==> src/rtl/pipe_ctrl_if.sv <==
// pipe_ctrl_if: stage hazard info in, stage stall/flush/forward controls out.
// master drives stage info; slave (pipe_ctrl) returns the controls.
interface pipe_ctrl_if;
  logic [4:0]  rs1_raddr_D;
  logic [4:0]  rs2_raddr_D;
  logic        rs1_used_D;
  logic        rs2_used_D;
  logic [4:0]  rs1_raddr_E;
  logic [4:0]  rs2_raddr_E;
  logic [4:0]  rd_waddr_E;
  logic [4:0]  rd_waddr_M;
  logic [4:0]  rd_waddr_RB;
  logic        rd_wen_E;
  logic        rd_wen_M;
  logic        rd_wen_RB;
  logic [1:0]  PMAItoReg_E;
  logic        branch_taken_E;
  logic        mem_req_M;
  logic        mem_ready;
  logic        stall_F;
  logic        stall_D;
  logic        stall_E;
  logic        stall_M;
  logic        flush_D;
  logic        flush_E;
  logic        bubble_RB;
  logic [1:0]  fwd_rs1_sel_E;
  logic [1:0]  fwd_rs2_sel_E;
  logic        mem_err;
  logic [15:0] stall_cnt;

  modport master (
    output rs1_raddr_D,
    output rs2_raddr_D,
    output rs1_used_D,
    output rs2_used_D,
    output rs1_raddr_E,
    output rs2_raddr_E,
    output rd_waddr_E,
    output rd_waddr_M,
    output rd_waddr_RB,
    output rd_wen_E,
    output rd_wen_M,
    output rd_wen_RB,
    output PMAItoReg_E,
    output branch_taken_E,
    output mem_req_M,
    output mem_ready,
    input  stall_F,
    input  stall_D,
    input  stall_E,
    input  stall_M,
    input  flush_D,
    input  flush_E,
    input  bubble_RB,
    input  fwd_rs1_sel_E,
    input  fwd_rs2_sel_E,
    input  mem_err,
    input  stall_cnt
  );

  modport slave (
    input  rs1_raddr_D,
    input  rs2_raddr_D,
    input  rs1_used_D,
    input  rs2_used_D,
    input  rs1_raddr_E,
    input  rs2_raddr_E,
    input  rd_waddr_E,
    input  rd_waddr_M,
    input  rd_waddr_RB,
    input  rd_wen_E,
    input  rd_wen_M,
    input  rd_wen_RB,
    input  PMAItoReg_E,
    input  branch_taken_E,
    input  mem_req_M,
    input  mem_ready,
    output stall_F,
    output stall_D,
    output stall_E,
    output stall_M,
    output flush_D,
    output flush_E,
    output bubble_RB,
    output fwd_rs1_sel_E,
    output fwd_rs2_sel_E,
    output mem_err,
    output stall_cnt
  );
endinterface

==> src/rtl/pipe_ctrl.sv <==
// pipe_ctrl: hazard, forwarding and data-memory wait control for the pipe.
// Define PIPE_CTRL_FORWARD_EN to forward M/RB results into E.
module pipe_ctrl #(
  parameter int unsigned MEM_TIMEOUT = 255,
  parameter logic [1:0]  LOAD_SEL    = 2'b01
) (
  input logic        clk,
  input logic        rst,
  pipe_ctrl_if.slave p
);

  typedef enum logic {
    RUN,
    MEMWAIT
  } state_t;

  localparam logic [7:0] WAIT_LAST = 8'(MEM_TIMEOUT - 1);

  state_t      state_q;
  state_t      state_d;
  logic [7:0]  wait_q;
  logic [7:0]  wait_d;
  logic        err_q;
  logic        err_d;
  logic [15:0] cnt_q;

  logic        mem_hold;
  logic        d_hit_e;
  logic        lu_haz;
  logic        data_haz;
  logic        stall_f;
  logic        stall_d;
  logic        stall_e;
  logic        stall_m;
  logic        flush_d;
  logic        flush_e;
  logic        bubble_rb;
  logic [1:0]  fwd1;
  logic [1:0]  fwd2;

  function automatic logic hit(
    input logic       used,
    input logic [4:0] src,
    input logic       wen,
    input logic [4:0] dst
  );
    return used && wen && (dst != 5'd0) && (src == dst);
  endfunction

  assign d_hit_e =
    hit(p.rs1_used_D, p.rs1_raddr_D, p.rd_wen_E, p.rd_waddr_E) ||
    hit(p.rs2_used_D, p.rs2_raddr_D, p.rd_wen_E, p.rd_waddr_E);

  assign lu_haz = (p.PMAItoReg_E == LOAD_SEL) && d_hit_e;

`ifdef PIPE_CTRL_FORWARD_EN
  assign data_haz = lu_haz;

  // M is younger than RB, so its result wins
  always_comb begin
    fwd1 = 2'b00;
    fwd2 = 2'b00;
    if (hit(1'b1, p.rs1_raddr_E, p.rd_wen_M, p.rd_waddr_M))
      fwd1 = 2'b01;
    else if (hit(1'b1, p.rs1_raddr_E, p.rd_wen_RB, p.rd_waddr_RB))
      fwd1 = 2'b10;
    if (hit(1'b1, p.rs2_raddr_E, p.rd_wen_M, p.rd_waddr_M))
      fwd2 = 2'b01;
    else if (hit(1'b1, p.rs2_raddr_E, p.rd_wen_RB, p.rd_waddr_RB))
      fwd2 = 2'b10;
  end
`else
  logic d_hit_m;
  logic unused_fwd;

  assign d_hit_m =
    hit(p.rs1_used_D, p.rs1_raddr_D, p.rd_wen_M, p.rd_waddr_M) ||
    hit(p.rs2_used_D, p.rs2_raddr_D, p.rd_wen_M, p.rd_waddr_M);

  // regfile is write-first, so an RB producer never needs a stall
  assign data_haz = d_hit_e || d_hit_m;
  assign fwd1 = 2'b00;
  assign fwd2 = 2'b00;
  assign unused_fwd = ^{p.rs1_raddr_E, p.rs2_raddr_E,
                        p.rd_waddr_RB, p.rd_wen_RB, lu_haz};
`endif

  always_ff @(posedge clk) begin
    if (rst) begin
      state_q <= RUN;
      wait_q  <= 8'd0;
      err_q   <= 1'b0;
      cnt_q   <= 16'd0;
    end else begin
      state_q <= state_d;
      wait_q  <= wait_d;
      err_q   <= err_d;
      if (stall_d && (cnt_q != 16'hFFFF))
        cnt_q <= cnt_q + 16'd1;
    end
  end

  always_comb begin
    state_d  = state_q;
    wait_d   = wait_q;
    err_d    = err_q;
    mem_hold = 1'b0;
    unique case (state_q)
      RUN: begin
        if (p.mem_req_M && !p.mem_ready) begin
          mem_hold = 1'b1;
          wait_d   = 8'd0;
          state_d  = MEMWAIT;
        end
      end
      MEMWAIT: begin
        if (p.mem_ready) begin
          state_d = RUN;
        end else begin
          mem_hold = 1'b1;
          wait_d   = wait_q + 8'd1;
          // counter reaches MEM_TIMEOUT on this edge
          if (wait_q == WAIT_LAST) begin
            err_d   = 1'b1;
            state_d = RUN;
          end
        end
      end
      default: state_d = RUN;
    endcase
  end

  always_comb begin
    stall_f   = 1'b0;
    stall_d   = 1'b0;
    stall_e   = 1'b0;
    stall_m   = 1'b0;
    flush_d   = 1'b0;
    flush_e   = 1'b0;
    bubble_rb = 1'b0;
    if (!rst) begin
      if (mem_hold) begin
        stall_f   = 1'b1;
        stall_d   = 1'b1;
        stall_e   = 1'b1;
        stall_m   = 1'b1;
        bubble_rb = 1'b1;
      end else if (p.branch_taken_E) begin
        flush_d = 1'b1;
        flush_e = 1'b1;
      end else if (data_haz) begin
        stall_f = 1'b1;
        stall_d = 1'b1;
        flush_e = 1'b1;
      end
    end
  end

  assign p.stall_F       = stall_f;
  assign p.stall_D       = stall_d;
  assign p.stall_E       = stall_e;
  assign p.stall_M       = stall_m;
  assign p.flush_D       = flush_d;
  assign p.flush_E       = flush_e;
  assign p.bubble_RB     = bubble_rb;
  assign p.fwd_rs1_sel_E = rst ? 2'b00 : fwd1;
  assign p.fwd_rs2_sel_E = rst ? 2'b00 : fwd2;
  assign p.mem_err       = err_q;
  assign p.stall_cnt     = cnt_q;

endmodule

==> src/flat_wrapper.sv <==
// flat-port wrapper written by rule: the top's interface ports become plain ports
module pipe_ctrl_flat 
#(
  parameter int unsigned MEM_TIMEOUT = 255,
  parameter logic [1:0]  LOAD_SEL    = 2'b01
)
  (clk, rst, p_rs1_raddr_D, p_rs2_raddr_D, p_rs1_used_D, p_rs2_used_D, p_rs1_raddr_E, p_rs2_raddr_E, p_rd_waddr_E, p_rd_waddr_M, p_rd_waddr_RB, p_rd_wen_E, p_rd_wen_M, p_rd_wen_RB, p_PMAItoReg_E, p_branch_taken_E, p_mem_req_M, p_mem_ready, p_stall_F, p_stall_D, p_stall_E, p_stall_M, p_flush_D, p_flush_E, p_bubble_RB, p_fwd_rs1_sel_E, p_fwd_rs2_sel_E, p_mem_err, p_stall_cnt);
  pipe_ctrl_if p_i ();
  input logic clk;
  input logic rst;
  input wire logic [$bits(p_i.rs1_raddr_D)-1:0] p_rs1_raddr_D;
  input wire logic [$bits(p_i.rs2_raddr_D)-1:0] p_rs2_raddr_D;
  input wire logic [$bits(p_i.rs1_used_D)-1:0] p_rs1_used_D;
  input wire logic [$bits(p_i.rs2_used_D)-1:0] p_rs2_used_D;
  input wire logic [$bits(p_i.rs1_raddr_E)-1:0] p_rs1_raddr_E;
  input wire logic [$bits(p_i.rs2_raddr_E)-1:0] p_rs2_raddr_E;
  input wire logic [$bits(p_i.rd_waddr_E)-1:0] p_rd_waddr_E;
  input wire logic [$bits(p_i.rd_waddr_M)-1:0] p_rd_waddr_M;
  input wire logic [$bits(p_i.rd_waddr_RB)-1:0] p_rd_waddr_RB;
  input wire logic [$bits(p_i.rd_wen_E)-1:0] p_rd_wen_E;
  input wire logic [$bits(p_i.rd_wen_M)-1:0] p_rd_wen_M;
  input wire logic [$bits(p_i.rd_wen_RB)-1:0] p_rd_wen_RB;
  input wire logic [$bits(p_i.PMAItoReg_E)-1:0] p_PMAItoReg_E;
  input wire logic [$bits(p_i.branch_taken_E)-1:0] p_branch_taken_E;
  input wire logic [$bits(p_i.mem_req_M)-1:0] p_mem_req_M;
  input wire logic [$bits(p_i.mem_ready)-1:0] p_mem_ready;
  output wire logic [$bits(p_i.stall_F)-1:0] p_stall_F;
  output wire logic [$bits(p_i.stall_D)-1:0] p_stall_D;
  output wire logic [$bits(p_i.stall_E)-1:0] p_stall_E;
  output wire logic [$bits(p_i.stall_M)-1:0] p_stall_M;
  output wire logic [$bits(p_i.flush_D)-1:0] p_flush_D;
  output wire logic [$bits(p_i.flush_E)-1:0] p_flush_E;
  output wire logic [$bits(p_i.bubble_RB)-1:0] p_bubble_RB;
  output wire logic [$bits(p_i.fwd_rs1_sel_E)-1:0] p_fwd_rs1_sel_E;
  output wire logic [$bits(p_i.fwd_rs2_sel_E)-1:0] p_fwd_rs2_sel_E;
  output wire logic [$bits(p_i.mem_err)-1:0] p_mem_err;
  output wire logic [$bits(p_i.stall_cnt)-1:0] p_stall_cnt;
  assign p_i.rs1_raddr_D = p_rs1_raddr_D;
  assign p_i.rs2_raddr_D = p_rs2_raddr_D;
  assign p_i.rs1_used_D = p_rs1_used_D;
  assign p_i.rs2_used_D = p_rs2_used_D;
  assign p_i.rs1_raddr_E = p_rs1_raddr_E;
  assign p_i.rs2_raddr_E = p_rs2_raddr_E;
  assign p_i.rd_waddr_E = p_rd_waddr_E;
  assign p_i.rd_waddr_M = p_rd_waddr_M;
  assign p_i.rd_waddr_RB = p_rd_waddr_RB;
  assign p_i.rd_wen_E = p_rd_wen_E;
  assign p_i.rd_wen_M = p_rd_wen_M;
  assign p_i.rd_wen_RB = p_rd_wen_RB;
  assign p_i.PMAItoReg_E = p_PMAItoReg_E;
  assign p_i.branch_taken_E = p_branch_taken_E;
  assign p_i.mem_req_M = p_mem_req_M;
  assign p_i.mem_ready = p_mem_ready;
  assign p_stall_F = p_i.stall_F;
  assign p_stall_D = p_i.stall_D;
  assign p_stall_E = p_i.stall_E;
  assign p_stall_M = p_i.stall_M;
  assign p_flush_D = p_i.flush_D;
  assign p_flush_E = p_i.flush_E;
  assign p_bubble_RB = p_i.bubble_RB;
  assign p_fwd_rs1_sel_E = p_i.fwd_rs1_sel_E;
  assign p_fwd_rs2_sel_E = p_i.fwd_rs2_sel_E;
  assign p_mem_err = p_i.mem_err;
  assign p_stall_cnt = p_i.stall_cnt;
  pipe_ctrl #(.MEM_TIMEOUT(MEM_TIMEOUT), .LOAD_SEL(LOAD_SEL)) u_core (.clk(clk), .rst(rst), .p(p_i));
endmodule
==> config.mk <==
export PLATFORM = asap7
export DESIGN_NAME = pipe_ctrl_flat
export DESIGN_NICKNAME = d
export VERILOG_FILES = /design/src/rtl/pipe_ctrl_if.sv /design/src/rtl/pipe_ctrl.sv /design/src/flat_wrapper.sv
export SDC_FILE = /design/constraint.sdc
export NUM_CORES = 1
export LEC_CHECK = 0
export ABC_AREA = 1
export BUFFER_PORTS_ARGS = -buffer_cell BUFx2_ASAP7_75t_R
export CORE_ASPECT_RATIO = 2
export CORE_UTILIZATION = 49
export CORNER = WC
export DETAILED_ROUTE_END_ITERATION = 7
export GPL_ROUTABILITY_DRIVEN = 0
export PLACE_DENSITY = 0.8
export SLEW_MARGIN = 40
export SYNTH_ARGS = -nofsm -noshare
export SYNTH_HDL_FRONTEND = slang
export SYNTH_SLANG_ARGS = --single-unit
==> constraint.sdc <==
# times in ps, capacitances in fF
create_clock -name clk -period 380 [get_ports clk]
set_input_delay 76 -clock clk [delete_from_list [all_inputs] [get_ports clk]]
set_output_delay 76 -clock clk [all_outputs]
set_load 3 [all_outputs]
==> results of run 1 <==
==> worst paths after layout <==
| path | from | endpoint | slack, ps | cells past startpoint |
|---|---|---|---|---|
| setup / recovery | u_core.state_q | p_stall_F | -57 | 6 |
| hold / removal | rst | u_core.p.stall_cnt[12] | 26 | 2 |
| setup reg to reg | u_core.state_q | u_core.wait_q[0] | -35 | 11 |
| hold reg to reg | u_core.p.stall_cnt[15] | u_core.p.stall_cnt[15] | 84 | 1 |
==> power groups by stage <==
stage          Sequential [W]  Combinational (W)  Clock [W]
6_report            0.0000670          0.0000600  0.0000345
5_1_grt             0.0000671          0.0000625  0.0000368
4_1_cts             0.0000670          0.0000593  0.0000352
3_5_place_dp        0.0000698          0.0000558          0
3_3_place_gp        0.0000697          0.0000549          0
2_1_floorplan       0.0000703          0.0000403          0
==> cell families after synthesis <==
group | after synthesis
AOI/OAI and AO/OA | 45
buffers and inverters | 54
and+or+nand+nor | 111
DFF | 26
xor gates and xnor gates | 41
other | 1
==> timing repair <==
item	4_1_cts	5_1_grt
cloned	1	1
hold buffers	0	0
pin swaps	6	8
setup buffers	9	4
gates resized for setup	25	5
setup endpoints to repair	13	25
==> metal layers <==
| layer | share of wire | routed length [um] | vias to the layer above | track usage |
|---|---|---|---|---|
| M7 | 0 | 0 | - | 0 |
| M6 | 0 | 0 | 0 | 0 |
| M5 | 0.051 | 35 | 0 | 0.03843 |
| M4 | 0.063 | 43 | 30 | 0.02043 |
| M3 | 0.62 | 426 | 93 | 0.2103 |
| M2 | 0.26 | 178 | 1270 | 0.1131 |
| M1 | - | - | 1054 | - |
==> through the flow <==
stage / worst slack [ps] / setup TNS, ps / std cells / util
floorplan: -51.06 / -566.0 / 281 / -
global placement: -57.94 / -1097 / 450 / 0.6339
detailed placement: -64.20 / -1236 / 450 / 0.6339
CTS: -57.53 / -412.9 / 464 / 0.6603
global route: -69.32 / -774.7 / 467 / 0.6665
finish: -57.06 / -463.2 / 467 / 0.6665
==> layout make-up <==
cell class	instances	share of cell area
clock buffers	4	0.009283
inverters	41	0.04385
multi-input cells	197	0.5262
flip-flops and latches	26	0.1665
well taps	86	0.05506
tie cells	4	0.003841
repair buffers	109	0.1953
==> cell usage in the layout (no fill, tap or decap), types with 2 or more instances in the layout <==
cell,Yosys,final
INVx1,31,30
AND2x2,13,12
AND3x1,10,9
XOR2x2,24,24
NAND2x1,27,21
BUFx3,0,7
NOR3x1,4,4
NAND2x2,1,7
AND2x4,7,8
OA21x2,4,4
NAND3x1,4,4
XNOR2x2,16,16
NOR2x1,27,27
BUFx2,9,92
DFFHQNx1,26,26
OR4x1,2,2
AO21x1,6,5
BUFx6f,3,9
NOR2x2,10,10
BUFx4,0,3
OAI21x1,20,20
TIELOx1,1,4
AOI21x1,13,13
INVx2,8,9
==> flip-flops by register name, indices dropped and copies added, names as in the netlist <==
signal,flops
u_core.p.stall_cnt,16
u_core.wait_q,8
u_core.p.mem_err,1
u_core.state_q,1
==> worst max-delay path: cells and delay by family (launching register included) <==
| kind | cells | cell delay [ps] |
|---|---|---|
| DFF | 1 | 88 |
| and+or+nand+nor | 1 | 42 |
| AOI/OAI and AO/OA | 2 | 81 |
| buffers and inverters | 3 | 69 |
==> metrics.txt, run 1 <==
largest cells by area after synthesis DFFHQNx1 (22%), XOR2x2 (11%), XNOR2x2 (7.5%); Worst Hold Class input port to flop; Crit Path Class flop to output port; DRC Markers 0; share of layout cells above drive strength 1 0.5564; Crit Path Max Fanout 4; Clk Latency, worst-skew pair 79 ps; Antenna Nets Post-Route 0; leakage between 600 and 700 nW; Synth Instances around 280; relative slew slack 0.7286; vias in the first global route approximately 2700; PortBufs 52; synthesis-to-finish area growth 32.37%; Max Buffers Root-to-Sink 2; nets ~430; largest family of logic cells by synthesized area simple AND/OR/NAND/NOR gates; combinational share of power 0.371; Critical Path AT 361 ps; switching portion of total power 0.3078; RSZ-0062 raised after global routing yes; compound-gate portion of the synthesized area 0.1458; Final Cell Area about 46 um^2; status complete, but fails checks; first-pass GRT wire length 1119 um; ys async rst share 0; post-synthesis sequential area ratio 0.2203; Worst EP required approximately 300 ps; Num CTS Buffers 3; Sequential Area 7.582 um^2; Worst setup EP type output port; period utilization 1.150; Fin Hold WS 25.90 ps; Die Ht around 14 um; Worst Skew 4.781 ps; xor/xnor share of the synthesized area 0.1915; Final WS setup -57.06 ps; reported net switching power ~0.000050 W; Slowest cell on crit path DFFHQNx1; H-tree Lvls 1; violated checks setup timing; Yosys Warn Count 1; Worst Tran Pin Value 86.86 ps; Clk pwr share 0.213; maximum clock rate 2288 MHz; total die area 109.8 um^2; top_reg_cell synth DFFHQNx1; IO Pins 75; Chip Width 7.925 um; most frequent cell after synthesis INVx1; Final setup viols 22; Post-Route WL between 600 and 700 um; fin. max-slew vios 0; post-synthesis instance area between 30 and 40 um^2; internal power 0.0001111 W; crit-path cells INVx1, AO21x2, AND2x6, AOI21x1, INVx4, BUFx6f; Synth area leader DFFHQNx1; Fillers between 300 and 400; Min Clock Period, post-route roughly 440 ps; Sequential Power Share 0.415; simple-gate share of the synthesized area 0.3466; GR Overflow Total 0; post-DR wirelength/cell approximately 1.5 um; total power approximately 0.00016 W; Final Hold Fails 0; detailed-placement wirelength estimate ~580 um; Worst-path clk slew between 40 and 50 ps; Detailed Routing Iterations Pass 1 3; Netlist cell types 34; Initial Utilization 0.5035; drt via density ~5.2; startpoint types flop; post-synthesis adder-cell area fraction 0; clock sinks 26; ant diodes 0; Root Driver BUFx4; First DRT Iteration DRCs 30; All-Layer GR Usage 0.08131; # rows 43; pwr dens 3544 nW/um^2; Peak supply drop roughly 3.9 mV; total number of vias 2447; CTS tree done; Core ar. around 70 um^2; Max Cap Viol 0; multi-input logic area between 20 and 25 um^2; most frequent cells after synthesis INVx1 (31), NAND2x1 (27), NOR2x1 (27); Cell Area, Placed 43.32 um^2; post-synth top area share 0.2203; largest net degree at the start of global routing 15; Synth Register Bits 26; CP peak stage delay ~88 ps; Mean Syn Cell Area roughly 0.12 um^2
No activity file was read; power rests on OpenSTA's default activity.
==> run 2: changes to the inputs <==
--- a/config.mk
+++ b/config.mk
@@ -6,13 +6,13 @@
 export NUM_CORES = 1
 export LEC_CHECK = 0
 export ABC_AREA = 1
-export BUFFER_PORTS_ARGS = -buffer_cell BUFx2_ASAP7_75t_R
 export CORE_ASPECT_RATIO = 2
-export CORE_UTILIZATION = 49
+export CORE_UTILIZATION = 57
 export CORNER = WC
 export DETAILED_ROUTE_END_ITERATION = 7
+export DONT_BUFFER_PORTS = 1
 export GPL_ROUTABILITY_DRIVEN = 0
-export PLACE_DENSITY = 0.8
+export PLACE_DENSITY = 0.79
 export SLEW_MARGIN = 40
 export SYNTH_ARGS = -nofsm -noshare
 export SYNTH_HDL_FRONTEND = slang
==> metrics.txt, run 2 (same netlist as run 1, synthesis figures left out) <==
status complete, but fails checks; violated checks setup timing; Worst Hold Class input port to flop; total power 0.0001518 W; Initial Utilization 0.5842; crit path from u_core.state_q; Crit Path Class flop to output port; WP buf/inv 2; Critical Path AT around 360 ps; Root Driver BUFx4; Antenna Nets Post-Route 0; GR Overflow Total 0; length of routed M4 wiring ~69 um; Final setup viols 23; Fillers approximately 290; CTS tree done; Detailed Routing Iterations Pass 1 2; Worst R2R Setup Slack -25 ps; first-pass GRT wire length around 1000 um; H-tree Lvls 1; Max Cap Viol 0; startpoint types flop; IO Pins 75; M2 WL approximately 150 um; total die area approximately 100 um^2; drt via density about 5.5; ant diodes 0; Clk Latency, worst-skew pair around 81 ps; Final Hold Fails 0; RSZ-0062 raised after global routing yes; PortBufs 0; Sequential Area about 7.6 um^2; cells on worst reg2reg path 9; multi-input logic area approximately 25 um^2; Min Clock Period, post-route about 440 ps; Worst EP required just over 300 ps; total number of vias around 2300; Worst Tran Pin Value around 130 ps; worst reg2reg startpoint u_core.p.stall_cnt[3]; leakage 591.3 nW; GRT M2 Usage 0.1030; pwr dens around 3500 nW/um^2; largest net degree at the start of global routing 16; DRC Markers 0; All-Layer GR Usage 0.08381; Worst-path clk slew around 45 ps; crit-path cells INVx1, AO21x1, BUFx3, NOR2x2, AND2x4, AO21x2; post-DR wirelength/cell 1.631 um; maximum clock rate around 2300 MHz; busiest grt layer M3; Final WS setup -58.80 ps; placed cells between 300 and 400; Post-Route WL 664 um; relative slew slack 0.5928; M4 Resource Use GR 0.04083; cell family contributing the most delay on the critical path flip-flops; Max Buffers Root-to-Sink 2; WP depth 6; Peak supply drop approximately 2.7 mV; Largest register FFs 16; Worst setup EP type output port; fin. max-slew vios 0; Setup WS pre-CTS -19.75 ps; Slowest cell on crit path DFFHQNx1; vias in the first global route 2469; First DRT Iteration DRCs 26; synthesis-to-finish area growth 24.32%; Crit Path Max Fanout 2; detailed-placement wirelength estimate about 550 um; CP peak stage delay around 88 ps; Post-Layout Cell Count a little over 400; grt M3 use 0.2201; clock sinks 26; nets ~380; commonest non-fill, non-tap cell in the layout BUFx2; Num CTS Buffers 3; Die Ht ~13 um; WL M3 about 400 um; # rows 40; FF-to-FF End u_core.p.stall_cnt[9]; most frequent cells in the layout BUFx2 (34), INVx1 (30), DFFHQNx1 (26); period utilization 1.155; Chip Width 7.493 um; share of layout cells above drive strength 1 0.4985; Worst Skew about 6 ps; Setup crit end p_flush_E; Core ar. roughly 59 um^2
-- run 2: changes by cell type in the layout (fill, tap and decap cells not counted), sizes merged --
cell	previous run	this run
INV	41	42
BUF	113	58
-- run 2: per-stage QoR --
step	area, um^2	util	setup TNS (ps)	hold WS, ps
finish	42.78	0.7262	-611.3	2.678
CTS	41.04	0.6968	-498.3	2.387
floorplan	34.96	-	-566.0	80.38
detailed placement	39.50	0.6705	-265.3	69.00
global route	42.78	0.7262	-860.7	2.022
global placement	39.50	0.6705	-188.0	68.82
-- run 2: worst min-delay path by stage --
stage                              to                   start  depth (start not counted)
5_1_grt                u_core.state_q             p_mem_ready                          2
3_5_place_dp    u_core.p.stall_cnt[6]                     rst                          1
2_1_floorplan  u_core.p.stall_cnt[15]  u_core.p.stall_cnt[15]                          1
4_1_cts                u_core.state_q             p_mem_ready                          2
6_report               u_core.state_q             p_mem_ready                          2
3_3_place_gp    u_core.p.stall_cnt[6]                     rst                          1
-- run 2: area by class of cell --
cell class,instances,area share
timing repair buffer,55,0.1309
tie,4,0.004090
inverter,41,0.04772
clock inverter,1,0.001704
clock buffer,3,0.007157
sequential,26,0.1772
tap,80,0.05453
multi-input combinational,197,0.5767
-- run 2: timing repair --
action / in CTS / in global routing
resized for setup: 27 / 20
setup endpoints to repair: 18 / 27
setup buffers: 2 / 8
hold buffers: 1 / 0
endpoints found under the hold margin: 7 / 0
gates cloned: 1 / 0
pin swaps: 10 / 10
-- run 2: layer usage --
| layer | vias to the layer above | part of all wire |
|---|---|---|
| M7 | - | 0 |
| M6 | 0 | 0 |
| M5 | 0 | 0.060 |
| M4 | 31 | 0.10 |
| M3 | 110 | 0.61 |
| M2 | 1167 | 0.22 |
| M1 | 946 | - |
-- run 2: power breakdown --
part	internal [W]	switching (W)	total, W	leakage (nW)
Combinational	0.0000275	0.0000239	0.0000519	518
Sequential	0.0000655	0.00000138	0.0000670	66.8
Clock	0.0000122	0.0000207	0.0000329	6.01
Total	0.000105	0.0000460	0.000152	591
-- run 2: worst reg2reg max path, delay by kind of cell, from the launching register on --
kind / cells / stage delay, ps
flops: 1 / 104
buf+inv: 2 / 77
simple gates: 5 / 143
compound gates: 2 / 67
==> run 3: changes to the inputs <==
--- a/config.mk
+++ b/config.mk
@@ -12,7 +12,7 @@
 export DETAILED_ROUTE_END_ITERATION = 7
 export DONT_BUFFER_PORTS = 1
 export GPL_ROUTABILITY_DRIVEN = 0
-export PLACE_DENSITY = 0.79
+export PLACE_DENSITY = 0.78
 export SLEW_MARGIN = 40
 export SYNTH_ARGS = -nofsm -noshare
 export SYNTH_HDL_FRONTEND = slang
==> metrics.txt, run 3 (same netlist as run 1, synthesis figures left out) <==
# rows 40; maximum clock rate 2294 MHz; synthesis-to-finish area growth 24.74%; most frequent cells in the layout BUFx2 (36), INVx1 (29), DFFHQNx1 (26); Worst Tran Pin Value 123.2 ps; post-DR wirelength/cell between 1.5 and 2 um; Num CTS Buffers 3; commonest non-fill, non-tap cell in the layout BUFx2; Min Clock Period, post-route around 440 ps; Detailed Routing Iterations Pass 1 3; Setup WS pre-CTS -18.96 ps; ant diodes 0; pwr dens between 3000 and 4000 nW/um^2; Fin Hold WS between 3 and 4 ps; placed cells 390; Final setup viols 21; Post-Route WL 639 um; Final Hold Fails 0; IO Pins between 70 and 80; share of layout cells above drive strength 1 0.5091; Worst Hold Class input port to flop; WP buf/inv 3; Crit Path Class flop to output port; nets about 380; status complete, but fails checks; Clk Latency, worst-skew pair about 80 ps; total number of vias 2244; First DRT Iteration DRCs 25; period utilization 1.147; fin. max-slew vios 0; total die area 97.30 um^2; relative slew slack 0.6149; RSZ-0062 raised after global routing yes; H-tree Lvls 1; Final WS setup -55.93 ps; Max Cap Viol 0; combinational share of power 0.345; Util after Layout 0.7287; Sequential Area about 7.6 um^2; Antenna Nets Post-Route 0; reported net switching power about 0.000046 W; Slowest cell on crit path DFFHQNx1; Post-Layout Cell Count 410; leakage 591.1 nW; Critical Path AT around 360 ps; Largest register FFs 16; Worst EP required just over 300 ps; Die Ht 12.99 um; PortBufs 0; vias in the first global route ~2400; Root Driver BUFx4; Sequential Power Share 0.442; Crit Path Max Fanout 4; cell family contributing the most delay on the critical path flip-flops; largest net degree at the start of global routing 16; Core ar. slightly below 60 um^2; Chip Width ~7.5 um; internal power ~0.00011 W; switching portion of total power 0.3003; startpoint types flop; GR Overflow Total 0; Worst-path clk slew between 40 and 50 ps; Worst Skew approximately 5.9 ps; total power around 0.00015 W; crit-path cells INVx1, AO21x1, AND2x6, BUFx12f, AOI21x1, INVx4; Clk pwr share 0.213; drt via density around 5.5; clock sinks 26; detailed-placement wirelength estimate 522.7 um; violated checks setup timing; DRC Markers 0; CP peak stage delay slightly below 90 ps; Max Buffers Root-to-Sink 2; Peak supply drop 3.240 mV; multi-input logic area 24.68 um^2; Initial Utilization 0.5842; All-Layer GR Usage 0.08278; CTS tree done; first-pass GRT wire length about 1000 um; Fillers ~290; Worst setup EP type output port
-- run 3: path summary, 6_finish.rpt --
check | startpoint | end | slack, ps | cells after the start
max | u_core.state_q | p_stall_D | -56 | 6
min | p_mem_ready | u_core.state_q | 3 | 2
max reg2reg | u_core.state_q | u_core.p.stall_cnt[9] | -27 | 11
min reg2reg | u_core.p.stall_cnt[15] | u_core.p.stall_cnt[15] | 85 | 1
-- run 3: per-stage QoR --
| step | area [um^2] | TNS (ps) |
|---|---|---|
| final | 42.92 | -609.7 |
| after global routing | 42.92 | -882.0 |
| after CTS | 41.92 | -475.4 |
| after detailed placement | 39.22 | -262.8 |
| after global placement | 39.22 | -223.8 |
| after floorplan | 34.96 | -566.0 |
-- run 3: worst register-to-register path, stage by stage, from the launching register on --
cell and delay (ps):
DFFHQNx1 87, INVx1 20, AO21x1 41, AND2x6 40, BUFx3 28, BUFx6f 27
INVx3 12, AOI21x1 25, BUFx6f 39, BUFx12f 29, AND2x4 29, NOR2x2 14
-- run 3: final cells by class --
class	count	share of cell area
Inverter	41	0.04789
Clock buffer	3	0.007133
Clock inverter	1	0.001698
Tap cell	80	0.05435
Tie cell	4	0.004076
Timing Repair Buffer	58	0.1332
Multi-Input combinational cell	197	0.5751
Sequential cell	26	0.1766
-- run 3: metal layers --
layer	routed length, um	part of all wire	global-route usage
M2	147	0.23	0.1010
M3	383	0.60	0.2151
M4	67	0.10	0.03875
M5	41	0.064	0.04115
M6	0	0	0
M7	0	0	0
-- run 3: power groups by stage --
| stage | clock (W) | sequential [W] | combinational [W] |
|---|---|---|---|
| after global placement | 0 | 0.0000699 | 0.0000443 |
| after CTS | 0.0000332 | 0.0000670 | 0.0000506 |
| after global routing | 0.0000347 | 0.0000671 | 0.0000544 |
| after floorplan | 0 | 0.0000703 | 0.0000403 |
| after detailed placement | 0 | 0.0000699 | 0.0000449 |
| final | 0.0000323 | 0.0000670 | 0.0000523 |
-- run 3: what timing repair did --
item                                    4_1_cts  5_1_grt
hold buffers                                  1        0
pin swaps                                     8       11
endpoints found under the setup margin       20       27
gates cloned                                  3        0
gates resized for setup                      39       15
setup buffers                                 9        5
endpoints found under the hold margin         7        0
